File: src/rtl/mtr_drv_pkg.sv
// mtr_drv_pkg: shared types, constants and the duty slew helper for the motor driver
// Contents: PWM_PERIOD, SLEW_STEP, drv_state_t, duty_t, slew_to()
package mtr_drv_pkg;
    localparam int PWM_PERIOD = 2048;
    localparam int SLEW_STEP = 64;
    typedef enum logic [1:0] {IDLE, DRIVE, COAST} drv_state_t;
    typedef logic [10:0] duty_t;
    // Move cur toward tgt by at most SLEW_STEP, landing exactly on tgt when close enough
    function automatic duty_t slew_to(input duty_t cur, input duty_t tgt);
        return (tgt > cur) ? ((tgt - cur > duty_t'(SLEW_STEP)) ? cur + duty_t'(SLEW_STEP) : tgt)
                           : ((cur - tgt > duty_t'(SLEW_STEP)) ? cur - duty_t'(SLEW_STEP) : tgt);
    endfunction
endpackage

File: src/rtl/mtr_drv_chan.sv
// mtr_chan: one wheel's sign/magnitude PWM channel with reversal coast protection
// Ports: clk, rst_n (async active-low), pwr_up, spd (signed 12b), cnt (shared PWM counter),
//        bnd (high while cnt is at its last count), fwd_pwm / rev_pwm (registered bridge lines)
// Macro: MTR_DRV_SLEW_LIMIT_EN limits duty changes to SLEW_STEP per period
module mtr_chan
    import mtr_drv_pkg::*;
#(
    parameter int PWM_BITS = 11,
    parameter int COAST_PERIODS = 1
) (
    input  logic                clk,
    input  logic                rst_n,
    input  logic                pwr_up,
    input  logic [11:0]         spd,
    input  logic [PWM_BITS-1:0] cnt,
    input  logic                bnd,
    output logic                fwd_pwm,
    output logic                rev_pwm
);
`ifdef MTR_DRV_SLEW_LIMIT_EN
    localparam bit SLEW = 1'b1;
`else
    localparam bit SLEW = 1'b0;
`endif
    drv_state_t st, st_n;
    logic       dir, dir_n;
    duty_t      duty, duty_n;
    logic [1:0] ccnt, ccnt_n;
    logic       s_dir;
    duty_t      s_mag;
    function automatic duty_t ramp(input duty_t cur, input duty_t tgt);
        return SLEW ? slew_to(cur, tgt) : tgt;
    endfunction
    assign s_dir = spd[11];
    // -2048 is the only negative value with zero low bits; it saturates to full scale
    assign s_mag = !s_dir ? spd[10:0] : (spd[10:0] == '0) ? '1 : ~spd[10:0] + 11'd1;
    always_comb begin
        st_n   = st;
        dir_n  = dir;
        duty_n = duty;
        ccnt_n = ccnt;
        if (!pwr_up) begin
            st_n   = IDLE;
            duty_n = '0;
        end else if (bnd) begin
            case (st)
                DRIVE: begin
                    // A live reversal ramps down (when slewing) and then coasts before the flip
                    if (s_dir != dir && duty != '0) begin
                        if (SLEW && duty > duty_t'(SLEW_STEP)) duty_n = duty - duty_t'(SLEW_STEP);
                        else begin
                            st_n   = COAST;
                            ccnt_n = 2'(COAST_PERIODS);
                            duty_n = '0;
                        end
                    end else begin
                        dir_n  = s_dir;
                        duty_n = ramp(duty, s_mag);
                    end
                end
                COAST: begin
                    ccnt_n = ccnt - 2'd1;
                    if (ccnt == 2'd1) begin
                        st_n   = DRIVE;
                        dir_n  = s_dir;
                        duty_n = ramp('0, s_mag);
                    end
                end
                default: begin
                    st_n   = DRIVE;
                    dir_n  = s_dir;
                    duty_n = ramp('0, s_mag);
                end
            endcase
        end
    end
    always_ff @(posedge clk or negedge rst_n) begin
        if (!rst_n) begin
            st      <= IDLE;
            dir     <= 1'b0;
            duty    <= '0;
            ccnt    <= '0;
            fwd_pwm <= 1'b0;
            rev_pwm <= 1'b0;
        end else begin
            st      <= st_n;
            dir     <= dir_n;
            duty    <= duty_n;
            ccnt    <= ccnt_n;
            fwd_pwm <= pwr_up && st == DRIVE && !dir && cnt < duty;
            rev_pwm <= pwr_up && st == DRIVE && dir && cnt < duty;
        end
    end
endmodule

File: src/rtl/mtr_drv.sv
// mtr_drv: dual-wheel H-bridge PWM driver with shared period counter
// Ports: clk, rst_n (async active-low), pwr_up, lft_spd / rght_spd (signed 12b),
//        lft_fwd_pwm, lft_rev_pwm, rght_fwd_pwm, rght_rev_pwm, prd_done (pulse after each wrap)
// Macro: MTR_DRV_SLEW_LIMIT_EN enables per-period duty slew limiting in both channels
module mtr_drv
    import mtr_drv_pkg::*;
#(
    parameter int PWM_BITS = 11,
    parameter int COAST_PERIODS = 1
) (
    input  logic        clk,
    input  logic        rst_n,
    input  logic        pwr_up,
    input  logic [11:0] lft_spd,
    input  logic [11:0] rght_spd,
    output logic        lft_fwd_pwm,
    output logic        lft_rev_pwm,
    output logic        rght_fwd_pwm,
    output logic        rght_rev_pwm,
    output logic        prd_done
);
    logic [PWM_BITS-1:0] cnt;
    logic                bnd;
    assign bnd = cnt == PWM_BITS'(PWM_PERIOD - 1);
    always_ff @(posedge clk or negedge rst_n) begin
        if (!rst_n) begin
            cnt      <= '0;
            prd_done <= 1'b0;
        end else begin
            cnt      <= cnt + 1'b1;
            prd_done <= bnd;
        end
    end
    mtr_chan #(.PWM_BITS(PWM_BITS), .COAST_PERIODS(COAST_PERIODS)) u_lft (
        .clk(clk), .rst_n(rst_n), .pwr_up(pwr_up), .spd(lft_spd), .cnt(cnt), .bnd(bnd),
        .fwd_pwm(lft_fwd_pwm), .rev_pwm(lft_rev_pwm)
    );
    mtr_chan #(.PWM_BITS(PWM_BITS), .COAST_PERIODS(COAST_PERIODS)) u_rght (
        .clk(clk), .rst_n(rst_n), .pwr_up(pwr_up), .spd(rght_spd), .cnt(cnt), .bnd(bnd),
        .fwd_pwm(rght_fwd_pwm), .rev_pwm(rght_rev_pwm)
    );
endmodule
File: config.mk
export PLATFORM = ihp-sg13g2
export DESIGN_NAME = mtr_drv
export DESIGN_NICKNAME = d
export VERILOG_FILES = /design/src/rtl/mtr_drv_pkg.sv /design/src/rtl/mtr_drv_chan.sv /design/src/rtl/mtr_drv.sv
export SDC_FILE = /design/constraint.sdc
export NUM_CORES = 1
export LEC_CHECK = 0
export ABC_AREA = 1
export ABC_CLOCK_PERIOD_IN_PS = 1700
export BUFFER_PORTS_ARGS = -buffer_cell sg13g2_buf_2
export CAP_MARGIN = 20
export CELL_PAD_IN_SITES_DETAIL_PLACEMENT = 0
export CELL_PAD_IN_SITES_GLOBAL_PLACEMENT = 1
export CORE_AREA = 30 30 147 150
export CTS_BUF_LIST = sg13g2_buf_2 sg13g2_buf_4 sg13g2_buf_8
export DETAILED_ROUTE_END_ITERATION = 6
export DIE_AREA = 0 0 177 180
export GPL_ROUTABILITY_DRIVEN = 1
export PLACE_DENSITY_LB_ADDON = 0.1
export RECOVER_POWER = 25
export REMOVE_ABC_BUFFERS = 1
export SLEW_MARGIN = 20
export SYNTH_ARGS = -nofsm -noshare
export SYNTH_HDL_FRONTEND = slang
export SYNTH_SLANG_ARGS = --single-unit
File: constraint.sdc
create_clock -name clk -period 1.7 [get_ports clk]
set_input_delay 0 -clock clk [delete_from_list [all_inputs] [get_ports clk]]
set_output_delay 0 -clock clk [all_outputs]
set_load 0.02 [all_outputs]
---- Yosys cells after proc, flatten, opt, wreduce, memory -nomap -nowiden ----
Cells that the tools add are included.
word-level totals
  flip-flop bits (word level) ............. 48
  logic and storage cells ................. 105
cells by class
  reductions and logical operators ........ 28
  equal/unequal tests ..................... 20
  muxes and demuxes ....................... 34
  add/sub/neg operators ................... 5
  $lt $le $gt $ge ......................... 2
  bitwise gates (word level) .............. 2
operators by type and width
  kind                                                                     number
  11-bit 2-to-1 mux                                                        12
  11-bit one-hot mux with 2 select lines                                   2
  11-bit by 1-bit adder with 11-bit output, second input constant          3
  11-bit zero test                                                         2
  11-bit < comparator                                                      2
  11-bit inverter                                                          2
  11-bit nonzero test                                                      2
  2-bit 2-to-1 mux                                                         10
  2-bit one-hot mux with 2 select lines                                    4
  4-bit AND reduction                                                      4
  1-bit logical AND                                                        12
  3-bit by 2-bit inequality test with 1-bit output, second input constant  4
  11-bit equality test, second input constant                              1
  2-bit by 1-bit inequality test with 1-bit output, second input constant  5
  2-bit by 1-bit equality test with 1-bit output, second input constant    4
  3-bit AND reduction                                                      2
  2-bit equality test, second input constant                               2
  1-bit 2-to-1 mux                                                         4
  2-bit inequality test, second input constant                             2
  1-bit one-hot mux with 2 select lines                                    2
  2-bit AND reduction                                                      2
  2-bit nonzero test                                                       2
  2-bit by 1-bit subtractor with 2-bit output, second input constant       2
  1-bit zero test                                                          2
  1-bit inequality test                                                    2

---- Logic depth before layout (Yosys ltp) ----
Gate-level depths: netlist of run 1.
  depth after elaboration ................. 8
  mapped depth ............................ 15
  mapped depth without buffers ............ 15

---- Cells and area by module ----
A second synthesis of run 1 with hierarchy kept.
second synthesis, totals
  cell total of the unflattened synthesis .. 389
  area total of the unflattened synthesis .. 5194.2 um2
by module, submodules not included
  module    area an instance (um2)  instances  cells each
  mtr_chan  2160.8                  2          174
  mtr_drv   872.7                   1          41

---- Worst setup path before layout of run 1 ----
OpenSTA, ideal clock, no wires.
  path kind ............................... flip-flop to flip-flop
  start ................................... register cnt[1]
  end ..................................... register u_rght.duty[9]
  data required time ...................... 1569 ps
  arrival ................................. 1286 ps
  stages on the path, launching flop included .. 10
  setup time .............................. 131 ps
  setup slack ............................. 284 ps
  path buffers ............................ 1
  path through ............................ dfrbpq_1 nand2_2 nor3_2 nand4_1 nor4_2 nand3_1 nor2b_2 buf_8 nand2_1 o21ai_1
between the ends
  word-level cells in the longest chain between the ends .. 3
RTL lines
  item                                                        RTL line            RTL
  from (decl)                                                 mtr_drv.sv:22       logic [PWM_BITS-1:0] cnt;
  from (signal assigned)                                      mtr_drv.sv:30       cnt <= cnt + 1'b1;
  11-bit equality test                                        mtr_drv.sv:24       assign bnd = cnt == PWM_BITS'(PWM_PERIOD - 1);
  2-bit by 1-bit inequality test with 1-bit output (no line)  -
  2-bit AND reduction (no line)                               -
  to (signal assigned)                                        mtr_drv_chan.sv:88  duty <= duty_n;
  to (decl)                                                   mtr_drv_chan.sv:27  duty_t duty, duty_n;
Every way passes these cells.
A chain may end at the register's enable or synchronous reset.

---- Worst setup path after layout of run 1 ----
  start ................................... register cnt[1]
  end ..................................... register u_lft.dir
between the ends
  word-level cells in the longest chain between the ends .. 2
RTL lines
  item                           RTL line            RTL
  11-bit equality test           mtr_drv.sv:24
  4-bit AND reduction (no line)  -
  to (signal assigned)           mtr_drv_chan.sv:87  dir <= dir_n;
  to (decl)                      mtr_drv_chan.sv:26  logic dir, dir_n;
Every way passes these cells.

==> out/results.tsv, run 1 <==
stage	metric	value	unit
run_status	status	complete, no violations	
pwr	irDropWorstVdd	5.67	mV
sta	fin_crit_sh	85.0	%
cts	cts_max_path_buffers	2	
grt	grt_antenna_before_repair	0	
pwr	p_leak	503	nW
cts	cts_buffers	9	
route	via_count	2444	
logic_synthesis	synth-seq-area-share	44.4	%
setup_path	cp-end-kind	flip-flop	
cts	cts_tree	built	
finish	area_growth_syn_to_layout	9.53	%
setup_path	cpPeakStageDelay	0.21	ns
finish	n_antenna_cell	0	
finish	drive_above_1_share	10.5	%
setup_path	crit_buf_inv	1	
sta	fmax	0.692	GHz
cts	clkSinkCount	48	
min_path	hold_path_class	in -> reg	
cts	holdBufCountCts	1	
flow_run	cap_violations	0	
die	num_io_pins	32	
route	dr.max_layer_used	Metal4	
route	metal2_length	4.67	mm
sta	finalSetupViolations	0	
sta	tightest_slew	0.231	ns
logic_synthesis	synth.ff_latch_count	48	
route	dr.pass1.iters	4	
sta	finalSetupTns	0	ns
cts	postCtsResizedCells	0	
cts	clkTransAtPathRegs	0.05	ns
cts	root_buffer	buf_4	
sta	drv_fanout	0	
cts	post-cts-setup-buffer-count	0	
sta	max_slew_margin	90.8	%
finish	final_net_count	485	
setup_path	cp-start-kind	flip-flop	
grt	grt_max_degree	9	
route	wl_metal3	4.38	mm
route	drt-total-wl	9.08	mm
setup_path	critPathTopFamily	simple AND/OR/NAND/NOR gates	
setup_path	critPathKind	reg -> reg	
setup_path	r2r_cells	9	
route	detail-route-antenna-nets	0	
sta	holdWs	0.00627	ns
sta	finalHoldViolations	0	
die	taps	0	
logic_synthesis	ys_warn_count	1	
placement	hpwl	7.48	mm
setup_path	critPathMaxFanout	7	
die	rows	31	
sta	slew_violations	0	
grt	grt_pass1_vias	2674	
placement	numPlacedInstances	445	
die	initial_core_util	38.7	%
die	coreArea	13700	um^2
route	drt-wirelength-per-cell	19.9	um
logic_synthesis	syn_inst	401	
die	die-area	31900	um^2
sta	rsz0062_at_grt	false	
route	first_iter_violations	87	
route	vias_per_cell	5.36	
grt	grtUsageTotal	4.04	%
setup_path	path_cells	nand2_2 > nor3_2 > nand4_1 > nor4_2 > nand3_1 > nor2_2 > buf_2 > nand2_1 > o21ai_1	
grt	grt_overflow	0	
die	die_y	180	um
pwr	powerDensity	373	nW/um^2
grt	grt_pass1_wl	15.2	mm
logic_synthesis	syn_area_per_cell	13.2	um^2
finish	stdcell_count	456	
placement	place.gp.congestion	0.489	
min_path	holdPathStages	4	
logic_synthesis	netlist_area	5290	um^2
route	wl_metal4	35	um
logic_synthesis	synth_cell_types	25	
placement	portBuffers	31	
route	drc	0	
sta	clock_skew	0.00525	ns
setup_path	cp_slowest_cell	dfrbpq_1	
die	die_w	177	um
setup_path	path_depth	9	
cts	insertion_delay	0.23	ns
sta	post-route-min-period	1.45	ns
setup_path	critPathArrivalTime	1.55	ns
setup_path	required	1.81	ns
cts	cts-htree-levels	3	
[area by class of cell]
cell class | instances | area (um^2)
repair buffers | 52 | 450
fillers | 904 | 7870
flip-flops and latches | 48 | 2350
clock buffers | 9 | 131
inverters | 65 | 372
multi-input cells | 282 | 2490
[flip-flops by register name (all words and copies together) (netlist names)]
signal and flops:
u_lft.duty 11, u_rght.ccnt 2, u_lft.dir 1, prd_done 1, u_rght.rev_pwm 1, u_rght.fwd_pwm 1, u_lft.ccnt 2, u_lft.fwd_pwm 1
cnt 11, u_rght.dir 1, u_rght.duty 11, u_lft.st 2, u_lft.rev_pwm 1, u_rght.st 2
[layout by cell type (no fill, tap or decap), drive strengths merged]
cell type	instances
nor3	4
nand3	14
xnor2	16
o21ai	39
nand2	117
nor4	5
nor2b	15
dlygate4sd3	2
nor2	34
nand4	6
xor2	9
a21oi	12
buf	59
nand2b	1
inv	65
a22oi	8
dfrbpq	48
and2	2
[metrics by stage]
step / total power, mW / util [%] / setup WS (ns) / area, um^2
detailed placement: 1.75 / 41.3 / 0.210 / 5650
global placement: 1.75 / 41.3 / 0.259 / 5650
global route: 2.25 / 42.4 / 0.0221 / 5800
floorplan: 1.67 / - / 0.189 / 5220
CTS: 2.18 / 42.4 / 0.198 / 5790
finish: 2.17 / 42.4 / 0.255 / 5800
[layer usage]
layer / up-vias / global-route usage (%)
Metal1: 1403 / -
Metal2: 1035 / 9.30
Metal3: 6 / 7.04
Metal4: 0 / 0
Metal5: - / 0
[logic make-up after synthesis]
logic type	synth area share, %
buffers and inverters	8.47
flip-flops	44.4
AND/OR/NAND/NOR	29.9
AO/OA/AOI/OAI	10.4
XOR/XNOR	6.85
[path summary, 6_finish.rpt]
| check | slack (ns) | end | startpoint |
|---|---|---|---|
| setup / recovery | 0.25 | u_lft.dir | cnt[1] |
| hold / removal | 0.006 | u_rght.duty[9] | rght_spd[9] |
| setup reg to reg | 0.25 | u_lft.dir | cnt[1] |
| hold reg to reg | 0.29 | u_rght.rev_pwm | u_rght.dir |
| max in group asynchronous | 0.69 | u_rght.st[1] | rst_n |
| min in group asynchronous | 0.45 | u_lft.duty[0] | rst_n |
[cells in the mapped netlist (all sizes together)]
| cell | count | area [um^2] |
|---|---|---|
| nand4 | 6 | 65.3 |
| nand2 | 117 | 864 |
| nor4 | 5 | 65.3 |
| o21ai | 39 | 354 |
| nor3 | 4 | 43.5 |
| nand3 | 14 | 127 |
| nor2 | 34 | 250 |
| a21oi | 12 | 109 |
| inv | 65 | 372 |
| a22oi | 8 | 86.8 |
| nor2b | 15 | 140 |
| xnor2 | 16 | 232 |
| xor2 | 9 | 131 |
| dfrbpq | 48 | 2350 |
| and2 | 2 | 18.1 |
| buf | 6 | 76.2 |
| nand2b | 1 | 9.07 |
[where the power goes]
part / switching (mW) / internal (mW)
clock network: 0.243 / 0.195
logic: 0.105 / 0.0763
registers: 0.00929 / 1.54
total: 0.357 / 1.81
[tightest hold or removal path, cell delays in order]
cell and delay [ns]:
buf_2 0.06, o21ai_1 0.07, nand2_1 0.04, o21ai_1 0.04
(Power assumes the default switching activity.)
==> run 2: changes to the inputs <==
- CORE_AREA: 30 30 147 150 -> 30 30 145 148
- DIE_AREA: 0 0 177 180 -> 0 0 175 178
- SYNTH_HIERARCHICAL: unset -> 1
==> run 2 against run 1 <==
Against the previous run:
- core utilization is 1.2 points higher
- worst setup slack worse by 0.086 ns
- largest power group unchanged
- register-to-register slack worse by 0.09 ns
- synthesized cell count is 3.0% lower
- fmax is 5.6% lower
- routed wire length is 0.37% lower
==> out/results.tsv, run 2 <==
stage	metric	value	unit	change
die	rows	31		unchanged
sta	finalSetupTns	0	ns	unchanged
sta	fmax	0.653	GHz	-5.6%
pwr	internal_power	1.75	mW	-3.2%
placement	numPlacedInstances	440		-1.1%
placement	place.gp.congestion	0.485		-0.86%
min_path	hold_path_class	in -> reg		
finish	mostFrequentLayoutCell	inv_1		
sta	finalSetupViolations	0		unchanged
sta	post-route-min-period	1.53	ns	+0.0862 ns
sta	fin_crit_sh	90.1	%	+5.1 points
cts	cts_tree	built		
pwr	switching_share	14.9	%	-1.6 points
route	drt-total-wl	9.05	mm	-0.37%
cts	clkTransAtPathRegs	0.05	ns	about the same
setup_path	r2r-start	cnt[2]		
sta	drv_fanout	0		unchanged
logic_synthesis	synth.ff_latch_count	48		unchanged
finish	n_antenna_cell	0		unchanged
setup_path	required	1.80	ns	about the same
logic_synthesis	syn_inst	389		-3.0%
sta	max_slew_margin	90.1	%	-0.75 points
setup_path	path_cells	inv_1 > nor3_2 > nand4_1 > nor2_2 > nand3_1 > nor2_2 > nand2_1 > nor2_1 > nor2b_2 > buf_2 > o21ai_1 > o21ai_1		
finish	drive_above_1_share	11.6	%	+1.1 points
die	num_io_pins	32		unchanged
sta	rsz0062_at_grt	false		
pwr	p_leak	489	nW	-2.9%
logic_synthesis	netlist_area	5190	um^2	-1.9%
grt	grt_pass1_vias	2623		-1.9%
die	taps	0		unchanged
cts	cts_buffers	9		unchanged
logic_synthesis	synth_top_cell_by_area	dfrbpq_1		
logic_synthesis	synth_cell_types	22		-12%
pwr	powerDensity	351	nW/um^2	-6.0%
cts	clkSinkCount	48		unchanged
sta	finalHoldViolations	0		unchanged
setup_path	cp-startpoint	cnt[2]		
logic_synthesis	synth_area_leaders	dfrbpq_1, o21ai_1, nand2_1, inv_1, xnor2_1		
die	die_y	178	um	-1.1%
setup_path	r2r_slack	0.17	ns	-0.09 ns
route	drt-wirelength-per-cell	19.9	um	-0.16%
placement	portBuffers	31		unchanged
route	dr.pass1.iters	3		-1
finish	stdcell_count	455		-0.22%
finish	fillers	876		-3.1%
finish	final_net_count	484		-0.21%
cts	root_buffer	buf_4		
grt	grtUsageTotal	4.12	%	+0.082 points
sta	holdWs	0.0212	ns	+0.0149 ns
setup_path	critPathArrivalTime	1.63	ns	+0.08 ns
pwr	switching_power	307	uW	-14%
route	detail-route-antenna-nets	0		unchanged
logic_synthesis	ys_warn_count	5		+4
min_path	holdPathStages	5		+1
logic_synthesis	synth_ff_type	dfrbpq_1		
setup_path	cp-start-kind	flip-flop		
grt	grt_overflow	0		unchanged
route	vias_per_cell	5.38		+0.30%
sta	tightest_slew	0.249	ns	+0.0189 ns
finish	top_regs	cnt (11), u_lft/duty (11), u_rght/duty (11)		
setup_path	r2r-end	u_lft/duty[9]		
die	initial_core_util	38.6	%	-0.094 points
pwr	power.share.combinational	5.6	%	-2.8 points
grt	grt_pass1_wl	15.0	mm	-1.2%
sta	clock_skew	0.00537	ns	+0.000121 ns
setup_path	cp_slowest_cell	dfrbpq_2		
setup_path	critPathTopFamily	simple AND/OR/NAND/NOR gates		
cts	cts-htree-levels	3		unchanged
run_status	status	complete, no violations		
grt	grt_antenna_before_repair	0		unchanged
setup_path	cp-end-kind	flip-flop		
setup_path	crit_buf_inv	2		+1
route	first_iter_violations	43		-51%
cts	insertion_delay	0.23	ns	about the same
setup_path	cpPeakStageDelay	0.20	ns	about the same
flow_run	cap_violations	0		unchanged
finish	layout_common_cells	inv_1, nand2_1, o21ai_1		
setup_path	endpoint	u_lft/duty[9]		
pwr	pwr-share-seq	73.2	%	+1.8 points
pwr	clkPwrFrac	21.2	%	+1.0 points
die	coreArea	13400	um^2	-1.6%
die	die-area	31200	um^2	-2.2%
setup_path	critPathKind	reg -> reg		
grt	grt_max_degree	9		unchanged
finish	area_growth_syn_to_layout	12.9	%	
placement	hpwl	7.29	mm	-2.5%
setup_path	r2r_cells	12		+3
route	drc	0		unchanged
route	via_count	2446		+0.082%
logic_synthesis	synth_top_cell_area_share	45.3	%	+0.85 points
setup_path	critPathMaxFanout	5		-2
cts	cts_max_path_buffers	2		unchanged
logic_synthesis	synth_most_common_cell	inv_1		
setup_path	path_depth	12		+3
logic_synthesis	synth_commonest_cells	inv_1, nand2_1, o21ai_1		
pwr	irDropWorstVdd	14.4	mV	+150%
logic_synthesis	synth-seq-area-share	45.3	%	+0.85 points
sta	slew_violations	0		unchanged
logic_synthesis	syn_area_per_cell	13.4	um^2	+1.1%
die	die_w	175	um	-1.1%
[run 2: worst min-delay path by stage]
stage / start / endpoint / slack (ns)
after floorplan: rst_n / cnt[0] / 0.1
after global placement: rght_spd[11] / u_rght/dir / 0.21
after detailed placement: lft_spd[11] / u_lft/dir / 0.21
after CTS: rst_n / u_rght/duty[1] / 0.008
after global routing: rght_spd[10] / u_rght/duty[10] / 0.01
final: rght_spd[10] / u_rght/duty[10] / 0.02
[run 2: power by group through the flow]
stage	clock network, mW	registers (mW)	logic, mW
global placement	0	1.53	0.110
detailed placement	0	1.53	0.110
finish	0.436	1.51	0.115
CTS	0.461	1.51	0.116
floorplan	0	1.53	0.0492
global route	0.498	1.50	0.131
[run 2: layout make-up]
class	count	area, um^2	share of cell area [%]
repair buffers	63	568	9.69
inverters	76	414	7.06
multi-input cells	259	2400	40.9
clock buffers	9	131	2.23
flip-flops and latches	48	2350	40.1
[run 2: repair_timing]
action                                  in CTS  in global routing
resized for setup                            1                  8
hold buffers                                 4                  1
endpoints found under the setup margin       8                 24
pin swaps                                    0                  2
gates cloned                                 0                  0
setup buffers                                0                  1
hold endpoints to repair                     4                  6
[run 2: metal layers]
metal / track usage, % / up-vias / wire [um]
Metal1: - / 1402 / -
Metal4: 0 / 0 / 0
Metal2: 10.2 / 1042 / 5140
Metal3: 6.70 / 2 / 3910
Metal5: 0 / - / 0
[run 2: logic make-up (layout without fill, tap and decap cells)]
kind of cell | after synthesis | after routing | synth area share [%]
AO/OA/AOI/OAI | 80 | 80 | 14.5
flip-flops | 48 | 48 | 45.3
buffers and inverters | 82 | 148 | 8.80
XOR/XNOR | 24 | 24 | 6.71
AND/OR/NAND/NOR | 155 | 155 | 24.8
[run 2: stage by stage]
| stage | setup slack, ns | power [mW] | util [%] | area (um^2) |
|---|---|---|---|---|
| 6_report | 0.168 | 2.06 | 43.6 | 5860 |
| 5_1_grt | 0.0189 | 2.13 | 43.6 | 5860 |
| 3_3_place_gp | 0.0453 | 1.64 | 41.8 | 5620 |
| 2_1_floorplan | -0.0486 | 1.58 | - | 5150 |
| 3_5_place_dp | 0.00724 | 1.64 | 41.8 | 5620 |
| 4_1_cts | 0.0127 | 2.08 | 43.3 | 5820 |
[run 2: tightest hold or removal path, delay by kind of cell]
kind	cells	cell delay, ns
AOI/OAI and AO/OA	1	0.04
buffers and inverters	1	0.06
and+or+nand+nor	3	0.13
